## src/rtl/uart_apb_pkg.sv

```systemverilog
// Shared constants for the APB-to-UART FIFO bridge: register map,
// STATUS/CTRL bit positions and the bridge FSM encoding.
package uart_apb_pkg;

    localparam logic [1:0] REG_DATA   = 2'd0;
    localparam logic [1:0] REG_STATUS = 2'd1;
    localparam logic [1:0] REG_CTRL   = 2'd2;
    localparam logic [1:0] REG_TXCNT  = 2'd3;

    localparam int ST_RX_EMPTY     = 0;
    localparam int ST_TX_FULL      = 1;
    localparam int ST_BUSY         = 2;
    localparam int ST_TX_TIMEOUT   = 3;
    localparam int ST_RX_UNDERFLOW = 4;

    localparam int CTRL_RX_IE  = 0;
    localparam int CTRL_ERR_IE = 1;

    typedef enum logic [1:0] {
        IDLE    = 2'd0,
        EXEC    = 2'd1,
        WAIT_TX = 2'd2,
        RESP    = 2'd3
    } state_t;

endpackage

```

## src/rtl/uart_apb_txwait.sv

```systemverilog
// Stall timer for DATA writes blocked on a full TX FIFO.
// TX_TIMEOUT=0 removes the counter and never expires.
module uart_apb_txwait #(
    parameter int TX_TIMEOUT = 1024
) (
    input  logic clk,
    input  logic rst_n,
    input  logic clr,
    input  logic en,
    output logic expired
);

    generate
        if (TX_TIMEOUT == 0) begin : g_off
            logic unused_in;
            assign unused_in = ^{clk, rst_n, clr, en};
            assign expired   = 1'b0;
        end else begin : g_on
            localparam int W = $clog2(TX_TIMEOUT + 1);
            localparam logic [W-1:0] LAST = W'(TX_TIMEOUT - 1);

            logic [W-1:0] cnt;

            always_ff @(posedge clk or negedge rst_n) begin
                if (!rst_n) begin
                    cnt <= '0;
                end else if (clr) begin
                    cnt <= '0;
                end else if (en) begin
                    cnt <= cnt + W'(1);
                end
            end

            assign expired = (cnt == LAST);
        end
    endgenerate

endmodule

```

## src/rtl/uart_apb_ctrl.sv

```systemverilog
// APB3 responder driving the UART FIFO byte interface.
// Define UART_APB_TXCNT_EN to add the TXCNT transmit counter at index 3.
module uart_apb_ctrl
    import uart_apb_pkg::*;
#(
    parameter int BUS_WIDTH  = 16,
    parameter int ADDR_WIDTH = 4,
    parameter int TX_TIMEOUT = 1024
) (
    input  logic                  clk,
    input  logic                  rst_n,
    input  logic                  PSEL,
    input  logic                  PENABLE,
    input  logic                  PWRITE,
    input  logic [ADDR_WIDTH-1:0] PADDR,
    input  logic [BUS_WIDTH-1:0]  PWDATA,
    output logic [BUS_WIDTH-1:0]  PRDATA,
    output logic                  PREADY,
    output logic                  PSLVERR,
    output logic [7:0]            tx_byte,
    output logic                  transmit,
    input  logic                  tx_fifo_full,
    input  logic [7:0]            rx_byte,
    input  logic                  rx_fifo_empty,
    output logic                  rx_fifo_pop,
    input  logic                  uart_busy,
    output logic                  irq
);

    state_t state, state_n;

    logic [1:0] idx_q;
    logic       wr_q;
    logic [7:0] wdata_q;
    logic       latch;

    logic [1:0] ctrl_q, ctrl_n;
    logic       tt_q, ru_q, tt_set, ru_set;
    logic [1:0] w1c;
    logic [4:0] status;

    logic [BUS_WIDTH-1:0] prdata_n;
    logic       pready_n, pslverr_n, transmit_n, pop_n;
    logic [7:0] txbyte_n;
    logic       tmr_clr, tmr_en, tmr_exp;

`ifdef UART_APB_TXCNT_EN
    logic [15:0] txcnt_q;
    logic        txcnt_clr;
`endif

    logic unused_bits;
    assign unused_bits = ^{PADDR, PWDATA};

    assign status = {ru_q, tt_q, uart_busy, tx_fifo_full, rx_fifo_empty};

    uart_apb_txwait #(.TX_TIMEOUT(TX_TIMEOUT)) u_txwait (
        .clk     (clk),
        .rst_n   (rst_n),
        .clr     (tmr_clr),
        .en      (tmr_en),
        .expired (tmr_exp)
    );

    always_comb begin
        state_n    = state;
        prdata_n   = PRDATA;
        pslverr_n  = PSLVERR;
        pready_n   = 1'b0;
        transmit_n = 1'b0;
        pop_n      = 1'b0;
        txbyte_n   = tx_byte;
        ctrl_n     = ctrl_q;
        tt_set     = 1'b0;
        ru_set     = 1'b0;
        w1c        = 2'b00;
        tmr_clr    = 1'b0;
        tmr_en     = 1'b0;
        latch      = 1'b0;
`ifdef UART_APB_TXCNT_EN
        txcnt_clr  = 1'b0;
`endif
        unique case (state)
            IDLE: begin
                prdata_n  = '0;
                pslverr_n = 1'b0;
                if (PSEL && PENABLE) begin
                    latch   = 1'b1;
                    state_n = EXEC;
                end
            end
            // A dropped PSEL still completes the access, only PREADY is withheld.
            EXEC: begin
                state_n   = RESP;
                pready_n  = PSEL;
                prdata_n  = '0;
                pslverr_n = 1'b0;
                unique case (idx_q)
                    REG_DATA: begin
                        if (wr_q) begin
                            if (tx_fifo_full) begin
                                state_n  = WAIT_TX;
                                pready_n = 1'b0;
                                tmr_clr  = 1'b1;
                            end else begin
                                transmit_n = 1'b1;
                                txbyte_n   = wdata_q;
                            end
                        end else if (rx_fifo_empty) begin
                            pslverr_n = 1'b1;
                            ru_set    = 1'b1;
                        end else begin
                            prdata_n = BUS_WIDTH'(rx_byte);
                            pop_n    = 1'b1;
                        end
                    end
                    REG_STATUS: begin
                        if (wr_q) w1c = wdata_q[ST_RX_UNDERFLOW:ST_TX_TIMEOUT];
                        else      prdata_n = BUS_WIDTH'(status);
                    end
                    REG_CTRL: begin
                        if (wr_q) ctrl_n = wdata_q[1:0];
                        else      prdata_n = BUS_WIDTH'(ctrl_q);
                    end
                    REG_TXCNT: begin
`ifdef UART_APB_TXCNT_EN
                        if (wr_q) txcnt_clr = 1'b1;
                        else      prdata_n = BUS_WIDTH'(txcnt_q);
`endif
                    end
                endcase
            end
            WAIT_TX: begin
                if (!tx_fifo_full) begin
                    state_n    = RESP;
                    pready_n   = PSEL;
                    transmit_n = 1'b1;
                    txbyte_n   = wdata_q;
                end else if (tmr_exp) begin
                    state_n   = RESP;
                    pready_n  = PSEL;
                    pslverr_n = 1'b1;
                    tt_set    = 1'b1;
                end else begin
                    tmr_en = 1'b1;
                end
            end
            RESP: begin
                state_n   = IDLE;
                prdata_n  = '0;
                pslverr_n = 1'b0;
            end
        endcase
    end

    always_ff @(posedge clk or negedge rst_n) begin
        if (!rst_n) state <= IDLE;
        else        state <= state_n;
    end

    always_ff @(posedge clk or negedge rst_n) begin
        if (!rst_n) begin
            idx_q   <= REG_DATA;
            wr_q    <= 1'b0;
            wdata_q <= '0;
        end else if (latch) begin
            idx_q   <= PADDR[3:2];
            wr_q    <= PWRITE;
            wdata_q <= PWDATA[7:0];
        end
    end

    always_ff @(posedge clk or negedge rst_n) begin
        if (!rst_n) begin
            PRDATA      <= '0;
            PREADY      <= 1'b0;
            PSLVERR     <= 1'b0;
            transmit    <= 1'b0;
            rx_fifo_pop <= 1'b0;
            tx_byte     <= '0;
            ctrl_q      <= '0;
            tt_q        <= 1'b0;
            ru_q        <= 1'b0;
            irq         <= 1'b0;
        end else begin
            PRDATA      <= prdata_n;
            PREADY      <= pready_n;
            PSLVERR     <= pslverr_n;
            transmit    <= transmit_n;
            rx_fifo_pop <= pop_n;
            tx_byte     <= txbyte_n;
            ctrl_q      <= ctrl_n;
            tt_q        <= tt_set | (tt_q & ~w1c[0]);
            ru_q        <= ru_set | (ru_q & ~w1c[1]);
            irq         <= (ctrl_q[CTRL_RX_IE] & ~rx_fifo_empty)
                         | (ctrl_q[CTRL_ERR_IE] & (tt_q | ru_q));
        end
    end

`ifdef UART_APB_TXCNT_EN
    // Clear wins over a coincident push.
    always_ff @(posedge clk or negedge rst_n) begin
        if (!rst_n)         txcnt_q <= '0;
        else if (txcnt_clr) txcnt_q <= '0;
        else if (transmit)  txcnt_q <= txcnt_q + 16'd1;
    end
`endif

endmodule

```

## config.mk

```make
export PLATFORM = asap7
export DESIGN_NAME = uart_apb_ctrl
export DESIGN_NICKNAME = d
export VERILOG_FILES = /design/src/rtl/uart_apb_pkg.sv /design/src/rtl/uart_apb_txwait.sv /design/src/rtl/uart_apb_ctrl.sv
export SDC_FILE = /design/constraint.sdc
export NUM_CORES = 1
export LEC_CHECK = 0
export BUFFER_PORTS_ARGS = -buffer_cell BUFx3_ASAP7_75t_R
export CAP_MARGIN = 20
export CORE_UTILIZATION = 56
export CORNER = TC
export CTS_BUF_LIST = BUFx2_ASAP7_75t_R
export CTS_CLUSTER_SIZE = 12
export DETAILED_ROUTE_END_ITERATION = 6
export HOLD_SLACK_MARGIN = 8.0
export PLACE_DENSITY = 0.83
export SLEW_MARGIN = 20
export SYNTH_ARGS = -nofsm -noshare
export SYNTH_HDL_FRONTEND = slang
export SYNTH_HIERARCHICAL = 1
export SYNTH_MINIMUM_KEEP_SIZE = 0
export SYNTH_SLANG_ARGS = --single-unit
```

## constraint.sdc

```tcl
# times in ps, capacitances in fF
create_clock -name clk -period 440 [get_ports clk]
set_clock_uncertainty 10 [all_clocks]
set_input_delay 44 -clock clk [delete_from_list [all_inputs] [get_ports clk]]
set_output_delay 44 -clock clk [all_outputs]
set_load 2 [all_outputs]
```

==> results of run 1 <==
-- registers in the layout (all words and copies together) (netlist names) --
name	flops
PRDATA	8
u_txwait/g_on.cnt	11
ru_q	1
idx_q	2
irq	1
state	2
wr_q	1
tt_q	1
PREADY	1
rx_fifo_pop	1
wdata_q	8
ctrl_q	2
PSLVERR	1
tx_byte	8
transmit	1
-- power groups by stage --
stage          clock network, mW  registers [mW]  logic (mW)
2_1_floorplan                  0           0.242       0.200
3_3_place_gp                   0           0.253       0.232
3_5_place_dp                   0           0.253       0.235
4_1_cts                   0.0565           0.248       0.241
5_1_grt                   0.0599           0.252       0.252
6_report                  0.0558           0.248       0.241
-- worst max path at each step --
stage	startpoint	endpoint	slack (ps)
3_5_place_dp	u_txwait/g_on.cnt[0]$_DFFE_PN0P_	u_txwait/g_on.cnt[7]$_DFFE_PN0P_	78
6_report	u_txwait/g_on.cnt[0]$_DFFE_PN0P_	u_txwait/g_on.cnt[7]$_DFFE_PN0P_	67
3_3_place_gp	u_txwait/g_on.cnt[0]$_DFFE_PN0P_	u_txwait/g_on.cnt[7]$_DFFE_PN0P_	82
4_1_cts	u_txwait/g_on.cnt[0]$_DFFE_PN0P_	u_txwait/g_on.cnt[7]$_DFFE_PN0P_	69
5_1_grt	u_txwait/g_on.cnt[0]$_DFFE_PN0P_	u_txwait/g_on.cnt[7]$_DFFE_PN0P_	59
2_1_floorplan	u_txwait/g_on.cnt[0]$_DFFE_PN0P_	u_txwait/g_on.cnt[7]$_DFFE_PN0P_	97
-- per-layer routing --
layer	GRT usage	part of all wire	vias to the layer above
M3	0.156	0.49	176
M6	0	0	0
M2	0.168	0.33	1314
M4	0.0219	0.12	40
M5	0.0354	0.061	0
M7	0	0	-
M1	-	-	979
-- cells by family after synthesis --
group | share of synthesized area
AND/OR/NAND/NOR | 0.170
other | 0.00373
AO/OA/AOI/OAI | 0.168
flip-flops | 0.528
XOR/XNOR | 0.0323
buffers and inverters | 0.0974
-- layout make-up --
cell class | count | area (µm²)
timing repair buffer | 86 | 6.97
fill | 320 | 16.5
inverter | 42 | 1.90
tap | 58 | 1.69
sequential | 49 | 18.6
tie | 57 | 2.49
clock buffer | 6 | 0.437
multi-input combinational | 123 | 13.0
clock inverter | 2 | 0.131
-- Yosys cell counts (2+ instances only) --
cell type    number
AND2x2           12
AND3x1            8
AND4x1            2
AO21x1           14
AO22x1            3
AO32x1            9
AOI21x1           8
BUFx2            13
BUFx3             2
BUFx6f            2
DFFASRHQNx1      49
INVx1            38
INVx2             4
NAND2x1           7
NOR2x1           12
OA211x2           9
OA21x2            7
OAI21x1           2
OR2x2             3
OR3x1             3
OR4x1             8
OR5x1             5
TIEHIx1           2
XOR2x2            6
-- layout by cell type, fill, tap and decap left out --
cell type and count:
TIEHIx1 49, AND3x1 8, OR4x1 8, AOI21x1 8, INVx2 5, OA21x2 7
OR3x1 3, INVx3 1, TIELOx1 8, AND2x4 1, AO21x1 14, XNOR2x1 1
OAI21x1 2, BUFx2 44, BUFx3 48, AO22x1 3, INVx1 38, OR2x2 3
AND4x1 2, AND5x2 1, AO222x2 1, OA211x2 9, AO221x1 1, XOR2x2 6
OR5x1 5, DFFASRHQNx1 49, AND2x2 12, NOR2x1 12, NAND2x1 7, AO32x1 9
-- metrics by stage --
| step | worst slack (ps) | hold WS [ps] |
|---|---|---|
| 2_1_floorplan | 97.0 | 12.8 |
| 3_3_place_gp | 82.2 | 47.3 |
| 3_5_place_dp | 77.6 | 48.3 |
| 4_1_cts | 69.5 | 8.45 |
| 5_1_grt | 59.1 | 9.62 |
| 6_report | 66.7 | 6.47 |
==> out/metrics.csv, run 1 <==
stage,metric,value,unit
grt,grt_usage,0.0775,
grt,grt_max_degree,50,
cells_and_area,stdcell_area,45.2,µm²
placed_design,dp_hpwl,434,µm
drt,routedWlPerCell,1.42,µm
clocking,cts_max_level,2,
yosys,synth_cell_types,31,
timing,worst_slew_pin_slew,191,ps
yosys,syn_area,35.2,µm²
die,die_w,9.92,µm
setup_path,critPathTopFamily,simple AND/OR/NAND/NOR gates,
cells_and_area,drive_gt1_frac,0.378,
worst_hold_path,min_path_type,input pin to async pin,
setup_path,critical_path.max_fanout,7,
timing,finalSetupTns,0,ps
cells_and_area,n_antenna_cell,0,
power_and_ir_drop,leakage,29.8,nW
cells_and_area,instances_no_fill,423,
timing,hold_viol,0,
timing,min_period,373,ps
cells_and_area,utilization,0.733,
setup_path,cpPeakStageDelay,80,ps
setup_path,arrival,405,ps
setup_path,worstRegToRegCells,9,
clocking,clock_latency,56,ps
die,dieArea,98.5,µm²
setup_path,rr_endpoint,u_txwait/g_on.cnt[7]$_DFFE_PN0P_,
drt,m3_length,296,µm
drt,firstDrtPassIters,4,
outcome,status,finished clean,
yosys,synth.area.top_cells,"DFFASRHQNx1 (53%), INVx1 (4.7%), AO21x1 (3.5%), AND2x2 (3.0%), AO32x1 (3.0%)",
power_and_ir_drop,switching_share,0.370,
setup_path,cp.required,472,ps
setup_path,crit-reg2reg-launch,u_txwait/g_on.cnt[0]$_DFFE_PN0P_,
setup_path,worst_path_max_delay_cell,DFFASRHQNx1,
die,die_y,9.92,µm
placed_design,numPortBuffers,46,
grt,grt_pass1_vias,2356,
grt,grt_pass1_wl,994,µm
die,core-area,61.7,µm²
drt,drt-initial-drc-count,42,
clocking,cts-root-buf,BUFx2,
yosys,yosys_warnings,33,
drt,drt-m2-wl,198,µm
power_and_ir_drop,powerDensity,12100,nW/µm²
power_and_ir_drop,internal_power,0.343,mW
drt,vias,2509,
setup_path,crit_chain,OR4x1 -> OR4x1 -> INVx1 -> OR4x1 -> INVx1 -> INVx1 -> OR5x1 -> XOR2x2 -> AND2x4,
drt,wl_m4,70,µm
power_and_ir_drop,ir_worst_vdd,0.00396,V
clocking,clk_pin_slew,43,ps
placed_design,placement.cell_area,41.9,µm²
placed_design,dp_cells,377,
drt,viasPerCell,5.93,
clocking,cts-hold-fix-buffers,37,
yosys,synth_area_leader_cell,DFFASRHQNx1,
power_and_ir_drop,combPwrFrac,0.442,
power_and_ir_drop,p_switching,0.202,mW
setup_path,cp-end-kind,flip-flop,
setup_path,worst-path-buf-inv,3,
yosys,ys_seq_area_frac,0.528,
yosys,synthArstFlopShare,1.00,
power_and_ir_drop,sequentialPowerShare,0.456,
clocking,clockBufferDepth,2,
clocking,clock_sinks,49,
die,io_pins,65,
cells_and_area,fin_nets,400,
drt,drc_errors,0,
setup_path,crit_type,flip-flop to flip-flop,
timing,slew_headroom,0.403,
grt,grt.overflow.total,0,
drt,detail-route-antenna-nets,0,
die,initial_core_util,0.570,
timing,min_period_over_period,0.848,
yosys,ys_seq_elements,49,
power_and_ir_drop,pwr-share-clk,0.102,
placed_design,gp_congestion,0.550,
clocking,ctsResizeCount,0,
clocking,cts_tree,built,
run,cap_violations,0,
die,rows,29,
timing,finalSetupViolCount,0,
yosys,synth_cells,235,
setup_path,rrSetupSlack,67,ps
drt,routed_wl,602,µm
clocking,cts_setup_buffers,0,
yosys,synth_top_area_share,0.528,
yosys,syn_area_per_cell,0.150,µm²
timing,rsz0062_at_grt,false,
setup_path,startpoint_type,flip-flop,
clocking,cts-buffers-inserted,5,
power_and_ir_drop,finalPower,0.545,mW
yosys,ys.flop_type,DFFASRHQNx1,
cells_and_area,area_growth,28.6,%
timing,max_freq,2680,MHz
setup_path,path_depth,9,
timing,slew_viol_final,0,
Note: power is estimated with default switching activity, not from simulation.
==> run 2: changes to the inputs <==
==> constraint.sdc (replaced) <==
# times in ps, capacitances in fF
create_clock -name clk -period 355 [get_ports clk]
set_clock_uncertainty 10 [all_clocks]
set_input_delay 35.5 -clock clk [delete_from_list [all_inputs] [get_ports clk]]
set_output_delay 35.5 -clock clk [all_outputs]
set_load 2 [all_outputs]
==> out/metrics.csv, run 2 (same netlist as run 1, synthesis figures left out) <==
stage,metric,value,unit,change
timing,finalWorstSetupSlack,12.5,ps,-54.2 ps
worst_hold_path,min_path_type,input pin to flip-flop,,
drt,routedWlPerCell,1.51,µm,+5.9%
clocking,cts_tree,built,,
cells_and_area,final_cell_mix,"BUFx3 (60), DFFASRHQNx1 (49), TIEHIx1 (49)",,
die,initial_core_util,0.570,,unchanged
drt,routed_wl,660,µm,+9.6%
placed_design,dpl_worst_slack,18.5,ps,-59.1 ps
placed_design,dp_cells,388,,+2.9%
timing,max_freq,2920,MHz,+9.0%
run,cap_violations,0,,unchanged
clocking,clockBufferDepth,2,,unchanged
cells_and_area,multi_input_area,13.0,µm²,unchanged
placed_design,numPortBuffers,46,,unchanged
die,rows,29,,unchanged
drt,wl_m4,74,µm,+5.7%
timing,slew_viol_final,0,,unchanged
timing,hold_viol,0,,unchanged
cells_and_area,area_growth,32.2,%,
cells_and_area,fin_nets,417,,+4.3%
setup_path,crit_type,flip-flop to flip-flop,,
cells_and_area,num-fill-cells,337,,+5.3%
placed_design,dp_hpwl,470,µm,+8.4%
setup_path,startpoint_type,flip-flop,,
cells_and_area,stdcell_area,46.5,µm²,+2.8%
grt,grt_pass1_vias,2535,,+7.6%
cells_and_area,regMostFlops,u_txwait/g_on.cnt,,
placed_design,placement.cell_area,42.9,µm²,+2.3%
drt,drt-m2-wl,214,µm,+8.1%
setup_path,cp-end-kind,flip-flop,,
grt,grt_use_m4,0.0269,,+0.00496
grt,m2_usage,0.183,,+0.0152
timing,rsz0062_at_grt,false,,
drt,vias,2637,,+5.1%
power_and_ir_drop,ir_worst_vdd,0.00386,V,-2.7%
grt,grt_max_degree,50,,unchanged
drt,drt-initial-drc-count,27,,-36%
cells_and_area,n_antenna_cell,0,,unchanged
setup_path,arrival,377,ps,-28 ps
timing,worst_slew_pin_slew,227,ps,+35.5 ps
clocking,ctsResizeCount,0,,unchanged
timing,min_period,343,ps,-30.8 ps
setup_path,cp.required,390,ps,-82 ps
drt,viasPerCell,6.02,,+1.5%
drt,firstDrtPassIters,4,,unchanged
timing,min_period_over_period,0.965,,+0.116
grt,grt-busiest-layer,M2,,
die,core-area,61.7,µm²,unchanged
drt,detail-route-antenna-nets,0,,unchanged
placed_design,gp_congestion,0.557,,+1.3%
grt,grt.overflow.total,0,,unchanged
power_and_ir_drop,finalPower,0.698,mW,+28%
timing,finalSetupTns,0,ps,unchanged
grt,grt_pass1_wl,1.11,mm,+12%
clocking,clock_sinks,49,,unchanged
cells_and_area,utilization,0.753,,+0.0205
die,die_y,9.92,µm,unchanged
cells_and_area,drive_gt1_frac,0.403,,+0.0245
timing,whs,9.88,ps,+3.41 ps
clocking,clock_latency,56,ps,about the same
setup_path,critical_path.max_fanout,5,,-2
cells_and_area,final_common_cell,BUFx3,,
power_and_ir_drop,leakage,31.6,nW,+5.8%
drt,drc_errors,0,,unchanged
timing,finalSetupViolCount,0,,unchanged
die,io_pins,65,,unchanged
cells_and_area,largest_register_ffs,11,,unchanged
drt,m3_length,338,µm,+14%
clocking,cts_max_level,2,,unchanged
die,die_w,9.92,µm,unchanged
grt,globalRoutem3Util,0.180,,+0.0241
outcome,status,finished clean,,
cells_and_area,layout.area.seq,18.6,µm²,unchanged
grt,grt_usage,0.0862,,+0.00869
clocking,clk_pin_slew,39,ps,-4 ps
cells_and_area,instances_no_fill,438,,+3.5%
power_and_ir_drop,powerDensity,15000,nW/µm²,+24%
clocking,cts-root-buf,BUFx2,,
clocking,cts-buffers-inserted,5,,unchanged
die,dieArea,98.5,µm²,unchanged
timing,slew_headroom,0.292,,-0.111
==> run 2: layout make-up <==
cell class                 instances  area share
clock inverter                     1     0.00125
timing repair buffer             103       0.180
tap                               58      0.0364
multi-input combinational        123       0.280
inverter                          42      0.0408
clock buffer                       5     0.00784
sequential                        49       0.399
tie                               57      0.0536
==> run 2: critical path: stages, from the launching register on <==
cell and delay, ps:
DFFASRHQNx1 72, OR5x1 34, OR4x1 21, INVx1 10, OR4x1 41, INVx1 16
INVx1 21, OR5x1 52, XOR2x2 37, AND2x4 18
==> run 2: report_power, final <==
part	switching [mW]	internal, mW	total [mW]	leakage (nW)
combinational	0.162	0.177	0.339	22.9
clock	0.0479	0.0153	0.0632	0.392
sequential	0.0473	0.248	0.295	8.24
total	0.257	0.441	0.698	31.6
==> run 2: timing repair <==
| item | 4_1_cts | 5_1_grt |
|---|---|---|
| setup endpoints to repair | 0 | 1 |
| hold endpoints to repair | 73 | 0 |
| hold buffers | 43 | 0 |
| setup buffers | 0 | 1 |
==> run 2: final timing paths <==
path / depth (start not counted) / slack (ps) / from / endpoint
setup / recovery: 9 / 12 / u_txwait/g_on.cnt[7]$_DFFE_PN0P_ / u_txwait/g_on.cnt[7]$_DFFE_PN0P_
hold / removal: 5 / 10 / PWDATA[4] / wdata_q[4]$_DFFE_PN0P_
hold reg to reg: 1 / 45 / tx_byte[5]$_DFFE_PN0P_ / tx_byte[5]$_DFFE_PN0P_
setup reg to reg: 9 / 12 / u_txwait/g_on.cnt[7]$_DFFE_PN0P_ / u_txwait/g_on.cnt[7]$_DFFE_PN0P_
min in group asynchronous: 3 / 27 / rst_n / tx_byte[7]$_DFFE_PN0P_
max in group asynchronous: 3 / 250 / rst_n / u_txwait/g_on.cnt[10]$_DFFE_PN0P_
==> run 2: per-layer routing <==
layer	vias to the layer above	part of all wire
M6	0	0
M1	1011	-
M4	40	0.11
M5	0	0.048
M3	205	0.51
M2	1381	0.32
M7	-	0
==> run 3: changes to the inputs <==
==> constraint.sdc (replaced) <==
# times in ps, capacitances in fF
create_clock -name clk -period 380 [get_ports clk]
set_clock_uncertainty 10 [all_clocks]
set_input_delay 38 -clock clk [delete_from_list [all_inputs] [get_ports clk]]
set_output_delay 38 -clock clk [all_outputs]
set_load 2 [all_outputs]
==> out/metrics.csv, run 3 (same netlist as run 1, synthesis figures left out) <==
stage,metric,value,unit,change
cells_and_area,final_cell_mix,"BUFx3 (55), DFFASRHQNx1 (49), TIEHIx1 (49), BUFx2 (49), INVx1 (38)",,
setup_path,crit_chain,OR4x1 -> OR4x1 -> INVx1 -> OR4x1 -> INVx1 -> INVx1 -> OR5x1 -> XOR2x2 -> AND2x4,,
timing,min_period_over_period,0.949,,-0.0161
worst_hold_path,min_path_type,input pin to flip-flop,,
timing,slew_viol_final,0,,unchanged
timing,max_freq,2770,MHz,-5.0%
timing,hold_viol,0,,unchanged
die,io_pins,65,,unchanged
cells_and_area,largest_register_ffs,11,,unchanged
placed_design,dp_hpwl,471,µm,+0.19%
setup_path,startpoint_type,flip-flop,,
setup_path,cpPeakStageDelay,72,ps,about the same
die,die_y,9.92,µm,unchanged
worst_hold_path,hp-start,rx_byte[6],,
die,dieArea,98.5,µm²,unchanged
power_and_ir_drop,powerDensity,14100,nW/µm²,-5.8%
clocking,clock_latency,58,ps,about the same
placed_design,dpl_worst_slack,29.3,ps,+10.9 ps
grt,grt_pass1_vias,2422,,-4.5%
grt,grt.overflow.total,0,,unchanged
setup_path,cp.required,414,ps,+24 ps
setup_path,critical_path.max_fanout,7,,+2
timing,min_period,361,ps,+18.0 ps
grt,grt_usage,0.0853,,-0.000902
drt,firstDrtPassIters,3,,-1
clocking,clk_pin_slew,46,ps,+7 ps
setup_path,cp-end-kind,flip-flop,,
clocking,cts_tree,built,,
timing,rsz0062_at_grt,false,,
clocking,clock_sinks,49,,unchanged
cells_and_area,final_common_cell,BUFx3,,
setup_path,rr_endpoint,u_txwait/g_on.cnt[7]$_DFFE_PN0P_,,
cells_and_area,drive_gt1_frac,0.399,,-0.00316
drt,routedWlPerCell,1.51,µm,+0.46%
timing,finalSetupViolCount,0,,unchanged
setup_path,crit_type,flip-flop to flip-flop,,
clocking,cts-root-buf,BUFx2,,
drt,wl_m4,67,µm,-9.5%
drt,drc_errors,0,,unchanged
cells_and_area,area_growth,31.6,%,
drt,detail-route-antenna-nets,0,,unchanged
power_and_ir_drop,leakage,31.1,nW,-1.5%
die,die_w,9.92,µm,unchanged
setup_path,worstRegToRegCells,9,,unchanged
placed_design,numPortBuffers,46,,unchanged
cells_and_area,fin_nets,413,,-0.96%
clocking,cts-buffers-inserted,5,,unchanged
drt,vias,2646,,+0.34%
cells_and_area,n_antenna_cell,0,,unchanged
die,core-area,61.7,µm²,unchanged
die,rows,29,,unchanged
setup_path,arrival,394,ps,+17 ps
worst_hold_path,holdPathStages,4,,-1
setup_path,worst_path_max_delay_cell,DFFASRHQNx1,,
die,initial_core_util,0.570,,unchanged
timing,finalSetupTns,0,ps,unchanged
placed_design,gp_congestion,0.552,,-0.95%
drt,drt-m2-wl,218,µm,+1.9%
worst_hold_path,hold_end,PRDATA[6]$_DFFE_PN0P_,,
timing,slew_headroom,0.338,,+0.0458
timing,worst_slew_pin_slew,212,ps,-14.7 ps
cells_and_area,regMostFlops,u_txwait/g_on.cnt,,
grt,grt_pass1_wl,1.09,mm,-2.2%
drt,routed_wl,660,µm,unchanged
timing,finalWorstSetupSlack,19.5,ps,+6.99 ps
drt,m3_length,340,µm,+0.59%
run,cap_violations,0,,unchanged
setup_path,rrSetupSlack,19,ps,+7 ps
outcome,status,finished clean,,
power_and_ir_drop,ir_worst_vdd,0.00334,V,-13%
clocking,clockBufferDepth,2,,unchanged
setup_path,crit-reg2reg-launch,u_txwait/g_on.cnt[2]$_DFFE_PN0P_,,
drt,drt-initial-drc-count,65,,+140%
drt,viasPerCell,6.07,,+0.80%
clocking,cts_max_level,2,,unchanged
grt,grt_max_degree,50,,unchanged
-- run 3: cell count changes in the layout (fill, tap and decap cells not counted), sizes merged --
cell | before | now
BUF | 108 | 104
INV | 43 | 45
-- run 3: how the worst max path moves through the flow --
stage / from / to / slack, ps / cells past startpoint
after floorplan: u_txwait/g_on.cnt[0]$_DFFE_PN0P_ / u_txwait/g_on.cnt[7]$_DFFE_PN0P_ / 37 / 9
after global placement: u_txwait/g_on.cnt[2]$_DFFE_PN0P_ / u_txwait/g_on.cnt[7]$_DFFE_PN0P_ / 32 / 9
after detailed placement: u_txwait/g_on.cnt[2]$_DFFE_PN0P_ / u_txwait/g_on.cnt[7]$_DFFE_PN0P_ / 29 / 9
after CTS: u_txwait/g_on.cnt[2]$_DFFE_PN0P_ / u_txwait/g_on.cnt[7]$_DFFE_PN0P_ / 21 / 9
after global routing: u_txwait/g_on.cnt[2]$_DFFE_PN0P_ / u_txwait/g_on.cnt[7]$_DFFE_PN0P_ / 8 / 9
final: u_txwait/g_on.cnt[2]$_DFFE_PN0P_ / u_txwait/g_on.cnt[7]$_DFFE_PN0P_ / 19 / 9
-- run 3: metal layers --
metal	global-route usage	share of wire	vias up
M1	-	-	1005
M2	0.184	0.33	1399
M3	0.178	0.52	201
M4	0.0211	0.10	41
M5	0.0341	0.050	0
M6	0	0	0
M7	0	0	-
-- run 3: area by class of cell --
cell class,instances,area (µm²)
inverters,42,1.90
clock inverters,3,0.219
multi-input cells,123,13.0
fillers,329,15.4
tie cells,57,2.49
flip-flops and latches,49,18.6
well taps,58,1.69
clock buffers,5,0.365
repair buffers,99,8.02
-- run 3: timing repair --
action,CTS,global route
endpoints found under the hold margin,73,1
setup buffers,0,0
resized for setup,0,0
hold buffers,43,1
-- run 3: report_power, final --
group          switching [mW]  leakage, nW  internal [mW]
Sequential             0.0462         8.24          0.232
Combinational           0.149         22.3          0.161
Clock                  0.0495        0.571         0.0166
-- run 3: worst max-delay path, delay by kind of cell, from the launching register on --
family / cells / cell delay (ps)
xor+xnor: 1 / 36
buf+inv: 3 / 52
flops: 1 / 72
simple gates: 5 / 175
-- run 3: per-stage QoR --
step | utilization | hold WS [ps] | power (mW) | cell area [µm²] | instances
3_3_place_gp | 0.688 | 47.3 | 0.576 | 42.5 | 384
5_1_grt | 0.750 | 10.7 | 0.677 | 46.3 | 436
6_report | 0.750 | 11.6 | 0.654 | 46.3 | 436
2_1_floorplan | - | 6.84 | 0.511 | 37.5 | 289
3_5_place_dp | 0.688 | 48.4 | 0.582 | 42.5 | 384
4_1_cts | 0.749 | 8.22 | 0.654 | 46.2 | 435
